## src/rtl/z80_ld_pkg.sv

```systemverilog
// z80_ld_pkg: state encoding and parameter limits shared by the LD (nn) transfer sequencer.
package z80_ld_pkg;

    // Sequencer phases: wait for a request, move bytes over the bus, signal completion.
    typedef enum logic [1:0] {
        IDLE = 2'd0,
        XFER = 2'd1,
        DONE = 2'd2
    } state_e;

    // Legal range for the MAX_BYTES parameter (LD A,(nn) up to a 32-bit transfer).
    localparam int MAX_BYTES_MIN = 1;
    localparam int MAX_BYTES_MAX = 4;

    // Width of the nbytes request field.
    localparam int NBYTES_W = 3;

    // A zero or oversized byte count is treated as the largest transfer the instance supports.
    function automatic logic [NBYTES_W-1:0] clamp_nbytes(
        input logic [NBYTES_W-1:0] nb,
        input logic [NBYTES_W-1:0] max_nb
    );
        if (nb == '0 || nb > max_nb) begin
            return max_nb;
        end
        return nb;
    endfunction

endpackage

```

## src/rtl/z80_ld_ind_nn_seq.sv

```systemverilog
// z80_ld_ind_nn_seq: byte-serial bus sequencer for the Z80 absolute-address
// loads and stores LD A,(nn) / LD rr,(nn) / LD (nn),rr. Bytes move little-endian
// from address nn upward, wrapping at the top of the address space.
module z80_ld_ind_nn_seq
    import z80_ld_pkg::*;
#(
    parameter int ADDR_W    = 16,
    parameter int MAX_BYTES = 2
) (
    input  logic                   clk,
    input  logic                   reset,
    input  logic                   start,
    input  logic                   store,
    input  logic [2:0]             nbytes,
    input  logic [ADDR_W-1:0]      nn,
    input  logic [8*MAX_BYTES-1:0] wdata,
    output logic                   mem_req,
    output logic                   mem_we,
    output logic [ADDR_W-1:0]      mem_addr,
    output logic [7:0]             mem_wdata,
    input  logic                   mem_ack,
    input  logic [7:0]             mem_rdata,
    output logic                   busy,
    output logic                   done,
    output logic [8*MAX_BYTES-1:0] rdata
);

    // Byte lanes are rounded up to a power of two so the byte index selects a lane exactly.
    localparam int IDX_W = (MAX_BYTES > 1) ? $clog2(MAX_BYTES) : 1;
    localparam int NLANE = 1 << IDX_W;
    localparam logic [NBYTES_W-1:0] MAX_NB = NBYTES_W'(MAX_BYTES);

    if (MAX_BYTES < MAX_BYTES_MIN || MAX_BYTES > MAX_BYTES_MAX) begin : g_bad_max_bytes
        $error("z80_ld_ind_nn_seq: MAX_BYTES must be within 1..4");
    end

    state_e                 state_q,     state_d;
    logic                   store_q,     store_d;
    logic [IDX_W-1:0]       last_q,      last_d;
    logic [IDX_W-1:0]       k_q,         k_d;
    logic [NLANE-1:0][7:0]  wdata_q,     wdata_d;
    logic [NLANE-1:0][7:0]  rdata_q,     rdata_d;
    logic                   mem_req_q,   mem_req_d;
    logic                   mem_we_q,    mem_we_d;
    logic [ADDR_W-1:0]      mem_addr_q,  mem_addr_d;
    logic [7:0]             mem_wdata_q, mem_wdata_d;
    logic                   busy_q,      busy_d;
    logic                   done_q,      done_d;

    logic [NBYTES_W-1:0]    nbytes_eff;
    logic [IDX_W-1:0]       k_next;

    // Next-state and next-output logic for the whole sequencer.
    always_comb begin
        // NOTE: every _d signal takes its held value first, so no branch can leave one
        // unassigned and infer a latch.
        state_d     = state_q;
        store_d     = store_q;
        last_d      = last_q;
        k_d         = k_q;
        wdata_d     = wdata_q;
        rdata_d     = rdata_q;
        mem_req_d   = mem_req_q;
        mem_we_d    = mem_we_q;
        mem_addr_d  = mem_addr_q;
        mem_wdata_d = mem_wdata_q;
        busy_d      = busy_q;
        done_d      = 1'b0;

        nbytes_eff  = clamp_nbytes(nbytes, MAX_NB);
        k_next      = k_q + IDX_W'(1);

        case (state_q)
            IDLE: begin
                if (start) begin
                    state_d              = XFER;
                    store_d              = store;
                    last_d               = IDX_W'(nbytes_eff - 3'd1);
                    k_d                  = '0;
                    wdata_d              = '0;
                    wdata_d[MAX_BYTES-1:0] = wdata;
                    rdata_d              = '0;
                    mem_req_d            = 1'b1;
                    mem_we_d             = store;
                    mem_addr_d           = nn;
                    mem_wdata_d          = store ? wdata[7:0] : 8'h00;
                    busy_d               = 1'b1;
                end
            end

            XFER: begin
                // The bus outputs are registers, so they simply hold through wait states.
                if (mem_ack) begin
                    if (!store_q) begin
                        rdata_d[k_q] = mem_rdata;
                    end
                    if (k_q == last_q) begin
                        state_d     = DONE;
                        mem_req_d   = 1'b0;
                        mem_we_d    = 1'b0;
                        mem_wdata_d = 8'h00;
                        done_d      = 1'b1;
                    end else begin
                        k_d         = k_next;
                        mem_addr_d  = mem_addr_q + ADDR_W'(1);
                        mem_wdata_d = store_q ? wdata_q[k_next] : 8'h00;
                    end
                end
            end

            DONE: begin
                state_d = IDLE;
                busy_d  = 1'b0;
            end

            default: begin
                state_d = IDLE;
            end
        endcase
    end

    // Control state, bus outputs and assembled load data, cleared by synchronous reset.
    always_ff @(posedge clk) begin
        // NOTE: sequential state uses non-blocking assignments so every flop samples
        // the values from before the edge.
        if (reset) begin
            state_q     <= IDLE;
            k_q         <= '0;
            rdata_q     <= '0;
            mem_req_q   <= 1'b0;
            mem_we_q    <= 1'b0;
            mem_addr_q  <= '0;
            mem_wdata_q <= 8'h00;
            busy_q      <= 1'b0;
            done_q      <= 1'b0;
        end else begin
            state_q     <= state_d;
            k_q         <= k_d;
            rdata_q     <= rdata_d;
            mem_req_q   <= mem_req_d;
            mem_we_q    <= mem_we_d;
            mem_addr_q  <= mem_addr_d;
            mem_wdata_q <= mem_wdata_d;
            busy_q      <= busy_d;
            done_q      <= done_d;
        end
    end

    // Request fields captured at start; only read while a transfer is in flight.
    always_ff @(posedge clk) begin
        // NOTE: these captured fields are deliberately left out of reset: they are
        // always reloaded on an accepted start before anything reads them.
        store_q <= store_d;
        last_q  <= last_d;
        wdata_q <= wdata_d;
    end

    assign mem_req   = mem_req_q;
    assign mem_we    = mem_we_q;
    assign mem_addr  = mem_addr_q;
    assign mem_wdata = mem_wdata_q;
    assign busy      = busy_q;
    assign done      = done_q;
    assign rdata     = rdata_q[MAX_BYTES-1:0];

endmodule

```

## config.mk

```make
export PLATFORM = asap7
export DESIGN_NAME = z80_ld_ind_nn_seq
export DESIGN_NICKNAME = d
export VERILOG_FILES = /design/src/rtl/z80_ld_pkg.sv /design/src/rtl/z80_ld_ind_nn_seq.sv
export SDC_FILE = /design/constraint.sdc
export NUM_CORES = 1
export LEC_CHECK = 0
export ABC_CLOCK_PERIOD_IN_PS = 310
export CORE_AREA = 1 1 10.5 10.7
export CORNER = BC
export DETAILED_ROUTE_END_ITERATION = 12
export DIE_AREA = 0 0 11.5 11.7
export DONT_BUFFER_PORTS = 1
export PLACE_DENSITY = 0.73
export SETUP_SLACK_MARGIN = 5.0
export SLEW_MARGIN = 20
export SYNTH_ARGS = -nofsm -noshare
export SYNTH_HDL_FRONTEND = slang
export SYNTH_SLANG_ARGS = --single-unit
```

## constraint.sdc

```tcl
# times in ps, capacitances in fF
create_clock -name clk -period 310 [get_ports clk]
set_input_delay 0 -clock clk [delete_from_list [all_inputs] [get_ports clk]]
set_output_delay 0 -clock clk [all_outputs]
set_load 3 [all_outputs]
```

==> results.py, run 1 <==
metrics = {
    "logic_synthesis": {
        "synth-main-ff-cell": "DFFHQNx1",
        "synth_seq_area_share_pct": 39.6,
        "synth_seq_cells": 65,
        "synth_area_leaders": "DFFHQNx1 40%, NOR2x1 7.3%, OA21x2 6.8%",
        "yosysWarnings": 1,
        "synth_async_sr_flop_share_pct": 0,
        "synth.most_common_cell": "DFFHQNx1",
        "synth_top_area_share_pct": 39.6,
        "avgSynthCellArea_um2": 0.122,
        "synth.net_count": 441,
        "netlist_area_um2": 47.9,
        "yosysTopAreaCell": "DFFHQNx1",
        "synth_common_cells": "65 x DFFHQNx1, 56 x INVx1, 40 x NOR2x1, 36 x AO21x1, 32 x OA21x2",
        "syn_inst": 393,
        "synth_cell_types": 29,
    },
    "drt": {
        "drt_wl_total_um": 1200,
        "dr_total_vias": 4327,
        "drc": 0,
        "dr.pass1.iters": 4,
        "drt-wirelength-per-cell_um": 1.84,
        "dr.first_iter.drc_count": 125,
        "ant_nets": 0,
        "routed_via_density": 6.64,
    },
    "global_routing": {
        "grt-ovfl-total": 0,
        "grt_max_degree": 36,
        "use_m4_pct": 3.50,
        "m2_usage_pct": 20.2,
        "grt_pass1_wl_um": 1740,
        "top_usage_layer": "M3",
        "grtUsagem3_pct": 20.8,
        "grt_pass1_vias": 3738,
        "grtUsageTotal_pct": 9.93,
    },
    "placement": {
        "dp.cells": 441,
        "gp_congestion": 0.541,
        "port_buffers": 0,
        "dp_hpwl_um": 703,
        "pre_cts_ws_ps": 80.4,
    },
    "worst_setup_path": {
        "critical_path.max_fanout": 7,
        "criticalPathCategory": "reg -> reg",
        "worstPathArrival_ps": 296,
        "cp-start-kind": "flip-flop",
        "endpoint_kind": "flip-flop",
        "reg2reg_depth": 7,
        "cp.required_ps": 359,
    },
    "sta": {
        "finalMaxSlewViolations": 0,
        "period_share_pct": 79.6,
        "setup_violations": 0,
        "fmax_ghz": 4.05,
        "rsz0062_at_grt": "no",
        "fin_crit_ps": 247,
        "tightestPinTransition_ps": 98.9,
        "fin_worst_skew_ps": 3.92,
        "timing.final.ws_setup_ps": 63.2,
        "slew_headroom_pct": 69.1,
        "hold_viol": 0,
        "setup-tns-final_ps": 0,
    },
    "die": {
        "initial_core_util_pct": 53.6,
        "core-area_um2": 89.3,
        "num_rows": 35,
        "boundaryPins": 92,
        "die_w_um": 11.5,
        "die-area_um2": 135,
        "dieHeight_um": 11.7,
    },
    "clocking": {
        "cts_max_level": 3,
        "clk_pin_slew_worst_paths_ps": 27,
        "cts_tree": "done",
        "cts_made_buffers": 9,
        "clockBufferDepth": 2,
        "clk_latency_ps": 48,
        "cts_sinks": 65,
        "cts_root_buf": "BUFx2",
        "cts_setup_buffers": 0,
        "ctsResizeCount": 0,
        "ctsHoldBuffers": 103,
    },
    "final_layout": {
        "fin_cells": 652,
        "nets": 625,
        "area_growth_pct": 34.8,
        "final_util_pct": 72.2,
        "drive_gt1_share_pct": 51.4,
        "fillCellCount": 460,
        "diodes": 0,
    },
    "power_and_ir_drop": {
        "power.density_mw_per_mm2": 14000,
        "p_total_uw": 904,
        "p_leak_nw": 38.9,
        "vdd_drop_max_v": 0.00472,
    },
    "min_path": {
        "hold_depth": 5,
        "min_path_type": "in -> reg",
    },
    "outcome": {
        "status": "complete, no violations",
    },
    "run": {
        "cap_violations": 0,
    },
}
## kinds of logic (layout without fill, tap and decap cells)
kind of cell    Yosys count  after routing  share of synthesized area (%)
buf+inv                  83            272                           9.54
compound gates          120            120                           27.1
flops                    65             65                           39.6
xor+xnor                  2              2                          0.670
simple gates            123            123                           23.1
## layout by cell type, fill, tap and decap left out, drive strengths merged, types with 8 or more instances in the layout
master,count
AO21,36
AND3,15
OA21,32
AND2,23
DFFHQN,65
NAND2,22
BUF,212
AO32,9
AO33,8
OA211,14
OAI21,10
NOR2,40
INV,60
## final timing paths
path / from / to / slack (ps)
max: mem_addr[3] / mem_addr[11] / 63
min: wdata[2] / wdata_q[2] / 2
max reg2reg: mem_addr[3] / mem_addr[11] / 63
min reg2reg: rdata[7] / rdata[7] / 54
## power by group
group	switching (mW)	internal, mW	total, mW
registers	0.0268	0.357	0.384
clock network	0.130	0.154	0.284
logic	0.111	0.125	0.236
## metal layers
metal | wire length [µm] | part of all wire (%)
M2 | 391 | 33
M3 | 635 | 53
M4 | 121 | 10
M5 | 52 | 4.3
M6 | 0 | 0
M7 | 0 | 0
## through the flow
| step | instance area [µm²] | hold slack, ps |
|---|---|---|
| 6_report | 64.5 | 1.55 |
| 5_1_grt | 64.5 | 0.171 |
| 4_1_cts | 57.8 | -35.0 |
| 3_5_place_dp | 48.2 | -3.48 |
| 3_3_place_gp | 48.2 | -3.38 |
| 2_1_floorplan | 47.9 | 3.58 |
## area by class of cell
type                    instances  area (µm²)  area share, %
inverters                      56        2.45           3.80
repair buffers                200        14.7           22.7
well taps                      70        2.04           3.16
multi-input cells             245        24.3           37.7
clock inverters                 4       0.321          0.497
clock buffers                  12        1.76           2.73
flip-flops and latches         65        19.0           29.4
## state kept, by name, summed over array words and instances (netlist names)
register,count
busy,1
done,1
k_q,1
last_q,1
mem_addr,16
mem_req,1
mem_wdata,8
mem_we,1
rdata,16
state_q,2
store_q,1
wdata_q,16
## critical path: stages, from the launching register on
cell      delay (ps)
DFFHQNx1          52
OR5x1             51
OR5x1             54
OR3x1             26
OA21x2            14
BUFx2             13
AO32x1            22
BUFx2             14
Note: power is estimated with default switching activity, not from simulation.
==> run 2, diff against run 1 <==
- ABC_AREA: unset -> 1
- ABC_CLOCK_PERIOD_IN_PS: 310 -> 220
- CORE_AREA: 1 1 10.5 10.7 -> 1 1 11.2 11.4
- DIE_AREA: 0 0 11.5 11.7 -> 0 0 12.2 12.4
- PLACE_DENSITY: 0.73 -> 0.76
- clock period: 310 -> 220 ps (I/O delays scaled with it)
==> run 2 against run 1 <==
  * Sequential share of layout area is 3.7 points lower
  * Clock-buffer cell count is 1 higher
  * Maximum frequency is 17% higher
  * Die area is 12% higher
  * Clock skew is 0.94 ps higher
  * Critical path depth is 2 higher
  * Largest power group unchanged
==> results.py, run 2 <==
metrics = {
    "outcome": {
        "status": "complete, no violations",
    },
    "logic_synthesis": {
        "synth.most_common_cell": "NOR2x1",
        "avgSynthCellArea_um2": 0.120,
        "yosysWarnings": 1,
        "synth_seq_cells": 65,
        "synth_async_sr_flop_share_pct": 0,
        "synth_common_cells": "74 x NOR2x1, 65 x DFFHQNx1, 65 x INVx1, 40 x AOI21x1, 38 x OAI21x1",
        "netlist_area_um2": 55.1,
        "synth_area_leaders": "DFFHQNx1 34%, NOR2x1 12%, AOI21x1 8.5%",
        "syn_inst": 459,
        "synth-main-ff-cell": "DFFHQNx1",
        "synth.net_count": 507,
        "synth_cell_types": 22,
        "yosysTopAreaCell": "DFFHQNx1",
        "synth_top_area_share_pct": 34.4,
        "synth_seq_area_share_pct": 34.4,
    },
    "sta": {
        "tightestPinTransition_ps": 144,
        "fin_worst_skew_ps": 4.86,
        "period_share_pct": 95.8,
        "setup_violations": 0,
        "rsz0062_at_grt": "no",
        "whs_ps": 1.23,
        "finalMaxSlewViolations": 0,
        "hold_viol": 0,
        "fin_crit_ps": 211,
        "fmax_ghz": 4.75,
        "setup-tns-final_ps": 0,
        "slew_headroom_pct": 54.9,
    },
    "clocking": {
        "clk_latency_ps": 47,
        "cts_made_buffers": 9,
        "cts_max_level": 3,
        "cts_sinks": 65,
        "clockBufferDepth": 2,
        "cts_tree": "done",
        "cts_root_buf": "BUFx2",
        "clk_pin_slew_worst_paths_ps": 28,
    },
    "drt": {
        "m2_length_um": 443,
        "dr_total_vias": 4552,
        "drt-wirelength-per-cell_um": 1.70,
        "drt_wl_total_um": 1280,
        "dr.pass1.iters": 4,
        "ant_nets": 0,
        "drc": 0,
        "dr.first_iter.drc_count": 90,
        "routed_via_density": 6.09,
        "dr_wl_m3_um": 648,
        "dr_wl_m4_um": 127,
    },
    "power_and_ir_drop": {
        "p_leak_nw": 44.1,
        "clkPwrFrac_pct": 24.9,
        "p_sw_uw": 473,
        "vdd_drop_max_v": 0.00731,
        "p_total_mw": 1.38,
        "seqPwrFrac_pct": 40.3,
        "netSwitchingFraction_pct": 34.3,
        "power.density_mw_per_mm2": 18700,
        "internal_power_uw": 908,
        "combPwrFrac_pct": 34.8,
    },
    "final_layout": {
        "diodes": 0,
        "layout_commonest_cell": "BUFx2",
        "area_growth_pct": 34.2,
        "fillCellCount": 492,
        "nets": 715,
        "seq_area_um2": 19.0,
        "multi_input_area_um2": 31.1,
        "final_util_pct": 71.0,
        "drive_gt1_share_pct": 43.0,
        "final_cell_mix": "208 x BUFx2, 74 x NOR2x1, 65 x INVx1, 63 x DFFHQNx1, 40 x AOI21x1",
    },
    "global_routing": {
        "grt_pass1_wl_um": 1840,
        "grt_max_degree": 32,
        "grt_pass1_vias": 4008,
        "grtUsageTotal_pct": 9.43,
        "grt-ovfl-total": 0,
    },
    "die": {
        "die_w_um": 12.2,
        "core-area_um2": 104,
        "die-area_um2": 151,
        "boundaryPins": 92,
        "num_rows": 38,
        "dieHeight_um": 12.4,
        "initial_core_util_pct": 52.9,
    },
    "worst_setup_path": {
        "cp_slowest_cell": "DFFHQNx2",
        "crit_buf_inv": 3,
        "cp_top_family": "buffers and inverters",
        "cp-start-kind": "flip-flop",
        "max_stage_delay_ps": 53,
        "crit_chain": "INVx2, NOR2x2, NAND2x2, AND3x1, OAI21x1, BUFx3, OAI21x1, AOI21x1, BUFx2",
        "endpoint_kind": "flip-flop",
        "worstPathArrival_ps": 258,
        "cp.required_ps": 268,
        "critical_path.max_fanout": 16,
        "critPathMostFrequentCell": "OAI21x1",
        "criticalPathCategory": "reg -> reg",
    },
    "placement": {
        "gp_congestion": 0.537,
        "dp_hpwl_um": 751,
        "port_buffers": 0,
    },
    "run": {
        "cap_violations": 0,
    },
    "min_path": {
        "min_path_type": "in -> reg",
    },
}
[run 2: cell types whose count changed after synthesis, moves of 14 or more]
cell,previous run,this run
OAI21x1,10,38
AOI21x1,4,40
NAND3x1,0,21
NAND2x1,22,36
OA211x2,14,0
NOR2x1,40,74
[run 2: final cells by class]
| class | instances | area share [%] |
|---|---|---|
| Inverter | 67 | 4.00 |
| Clock buffer | 13 | 2.05 |
| Tap cell | 76 | 3.00 |
| Clock inverter | 3 | 0.296 |
| Sequential cell | 65 | 25.7 |
| Multi-Input combinational cell | 301 | 42.1 |
| Timing Repair Buffer | 223 | 22.9 |
[run 2: metal layers]
metal | share of wire [%] | global-route usage (%) | up-vias
M7 | 0 | 0 | -
M6 | 0 | 0 | 0
M5 | 4.3 | 3.79 | 0
M4 | 10 | 3.89 | 65
M3 | 51 | 19.2 | 258
M2 | 35 | 19.4 | 2348
M1 | - | - | 1881
[run 2: final timing paths]
check | start | slack [ps] | to | depth (start not counted)
setup reg to reg | state_q[1] | 9 | rdata[5] | 9
hold / removal | nn[6] | 1 | mem_addr[6] | 7
setup / recovery | state_q[1] | 9 | rdata[5] | 9
hold reg to reg | mem_addr[4] | 48 | mem_addr[4] | 1
[run 2: cell families after synthesis]
| kind of cell | Yosys count | share of synthesized area [%] |
|---|---|---|
| xor+xnor | 4 | 1.16 |
| simple gates | 156 | 27.8 |
| flops | 65 | 34.4 |
| compound gates | 141 | 27.4 |
| buf+inv | 93 | 9.26 |
[run 2: per-stage QoR]
step                setup slack (ps)  cells  area, µm²
floorplan                       14.7    459       55.1
global placement                18.8    524       56.7
detailed placement              15.8    524       56.7
CTS                             7.78    651       66.5
global route                    4.80    748       74.0
finish                          9.31    748       74.0
[run 2: what timing repair did]
| action | in CTS | in global routing |
|---|---|---|
| endpoints found under the hold margin | 64 | 42 |
| setup buffers | 0 | 10 |
| hold buffers | 111 | 87 |
| setup endpoints to repair | 0 | 10 |
| resized for setup | 0 | 4 |
[run 2: power by group through the flow]
stage	clock network, mW	registers (mW)	logic [mW]
after floorplan	0	0.569	0.317
after global placement	0	0.572	0.332
after detailed placement	0	0.573	0.336
after CTS	0.343	0.556	0.407
after global routing	0.358	0.559	0.501
final	0.344	0.556	0.481
[run 2: tightest hold or removal path, stage by stage]
cell and delay, ps:
BUFx2 11, NOR2x1 7, BUFx2 13, OAI21x1 6, BUFx2 13, NAND2x1 6, NOR2x1 6
==> run 3, diff against run 2 <==
- ABC_AREA: 1 -> 0
- CORE_AREA: 1 1 11.2 11.4 -> 1 1 10.5 10.7
- DIE_AREA: 0 0 12.2 12.4 -> 0 0 11.5 11.7
- SLEW_MARGIN: 20 -> unset
==> run 3 against run 2 <==
  * Worst hold slack worse by 0.10 ps
  * Clock skew is 1.5 ps lower
  * Sequential power shrank 3%
  * Critical path depth fell by 1
  * First-iteration DRC count increased by 27%
  * Non-clock buffer count is 31 lower
  * Global-route usage grew 0.17 points
  * Total power fell by 9.8%
  * Setup slack gained 2.4 ps
  * Clock power rose by 8.7%
  * Die area decreased by 11%
  * Core utilization increased by 0.78 points
  * Highest routed layer unchanged
==> results.py, run 3 (synthesized netlist as in run 1, its figures left out) <==
metrics = {
    "sta": {
        "rsz0062_at_grt": "no",
        "setup-tns-final_ps": 0,
        "fin_crit_ps": 208,
        "slew_headroom_pct": 71.5,
        "whs_ps": 1.13,
        "finalMaxSlewViolations": 0,
        "fin_worst_skew_ps": 3.37,
        "period_share_pct": 94.7,
        "timing.final.ws_setup_ps": 11.7,
        "setup_violations": 0,
        "tightestPinTransition_ps": 91.2,
        "hold_viol": 0,
        "fmax_ghz": 4.80,
    },
    "placement": {
        "dp.cells": 455,
        "pre_cts_ws_ps": 22.2,
        "dp_hpwl_um": 723,
        "gp_congestion": 0.563,
        "port_buffers": 0,
    },
    "die": {
        "die-area_um2": 135,
        "dieHeight_um": 11.7,
        "core-area_um2": 89.3,
        "boundaryPins": 92,
        "die_w_um": 11.5,
        "num_rows": 35,
        "initial_core_util_pct": 53.6,
    },
    "worst_setup_path": {
        "cp-start-kind": "flip-flop",
        "endpoint_kind": "flip-flop",
        "cp.required_ps": 259,
        "worstPathArrival_ps": 247,
        "max_stage_delay_ps": 42,
        "crit_buf_inv": 3,
        "cp_top_family": "simple AND/OR/NAND/NOR gates",
        "criticalPathCategory": "reg -> reg",
        "cp_slowest_cell": "DFFHQNx1",
        "critPathMostFrequentCell": "BUFx2",
        "crit_chain": "OR5x1, BUFx3, OR3x2, NOR2x1, AO22x1, BUFx2, AO32x1, BUFx2",
        "critical_path.max_fanout": 5,
    },
    "drt": {
        "ant_nets": 0,
        "drc": 0,
        "routed_via_density": 6.58,
        "drt_wl_total_um": 1220,
        "drt-wirelength-per-cell_um": 1.89,
        "dr.pass1.iters": 4,
        "dr_total_vias": 4240,
        "dr.first_iter.drc_count": 114,
    },
    "global_routing": {
        "grtUsageTotal_pct": 9.59,
        "grt_max_degree": 27,
        "grt_pass1_wl_um": 1700,
        "grt-ovfl-total": 0,
        "grt_pass1_vias": 3702,
    },
    "power_and_ir_drop": {
        "p_total_mw": 1.25,
        "p_leak_nw": 39.2,
        "power.density_mw_per_mm2": 19400,
        "vdd_drop_max_v": 0.00553,
    },
    "final_layout": {
        "layout_commonest_cell": "BUFx2",
        "drive_gt1_share_pct": 51.0,
        "diodes": 0,
        "final_cell_mix": "182 x BUFx2, 65 x DFFHQNx1, 55 x INVx1, 40 x NOR2x1, 36 x AO21x1",
        "nets": 617,
        "area_growth_pct": 34.0,
        "fin_cells": 644,
    },
    "clocking": {
        "cts_sinks": 65,
        "clockBufferDepth": 2,
        "cts_root_buf": "BUFx2",
        "cts_made_buffers": 9,
        "clk_pin_slew_worst_paths_ps": 27,
        "cts_max_level": 3,
        "cts_tree": "done",
        "clk_latency_ps": 46,
    },
    "run": {
        "cap_violations": 0,
    },
    "outcome": {
        "status": "complete, no violations",
    },
    "min_path": {
        "min_path_type": "in -> reg",
    },
}
[run 3: cell types whose count changed in the layout (fill, tap and decap cells not counted), moves of 5 or more]
cell | before | now
NAND3x1 | 21 | 0
OAI21x1 | 38 | 10
AO32x1 | 0 | 9
OA211x2 | 0 | 14
BUFx2 | 208 | 182
INVx1 | 65 | 55
OR4x1 | 1 | 6
NAND2x1 | 35 | 22
AOI21x1 | 40 | 4
AND2x2 | 10 | 23
OR3x1 | 0 | 5
NOR2x1 | 74 | 40
AO33x2 | 0 | 8
[run 3: worst paths after layout]
| kind | from | to | slack (ps) | cells past startpoint |
|---|---|---|---|---|
| hold / removal | wdata[9] | wdata_q[9] | 1 | 5 |
| setup reg to reg | mem_addr[3] | mem_addr[7] | 12 | 8 |
| setup / recovery | mem_addr[3] | mem_addr[7] | 12 | 8 |
| hold reg to reg | busy | busy | 51 | 2 |
[run 3: metal layers]
metal  global-route usage (%)  routed length, µm  vias up
M6                          0                  0        0
M4                       3.29                125       79
M3                       19.5                629      297
M5                       3.56                 61        0
M2                       20.5                403     2175
M7                          0                  0        -
M1                          -                  -     1689
[run 3: metrics by stage]
step           utilization (%)  cell area (µm²)
2_1_floorplan                -             47.9
3_3_place_gp              55.5             49.6
3_5_place_dp              55.5             49.6
4_1_cts                   65.9             58.9
5_1_grt                   71.8             64.1
6_report                  71.8             64.1
[run 3: timing repair]
action / 4_1_cts / 5_1_grt
resized for setup: 0 / 2
hold buffers: 101 / 72
setup endpoints to repair: 0 / 2
setup buffers: 0 / 0
hold endpoints to repair: 64 / 40
[run 3: report_power, final]
group	switching (mW)	total [mW]	internal, mW
Clock	0.172	0.374	0.202
Sequential	0.0336	0.537	0.503
Combinational	0.162	0.334	0.172
Total	0.368	1.25	0.878
[run 3: worst min-delay path, stage by stage]
cell	delay, ps
BUFx2	11
BUFx2	12
BUFx2	12
AO21x1	13
BUFx2	13
[run 3: layout make-up]
type,count,area (µm²)
timing repair buffer,192,14.4
clock buffer,14,1.79
fill,425,25.2
clock inverter,2,0.146
multi-input combinational,245,24.3
inverter,56,2.46
tap,70,2.04
sequential,65,19.0
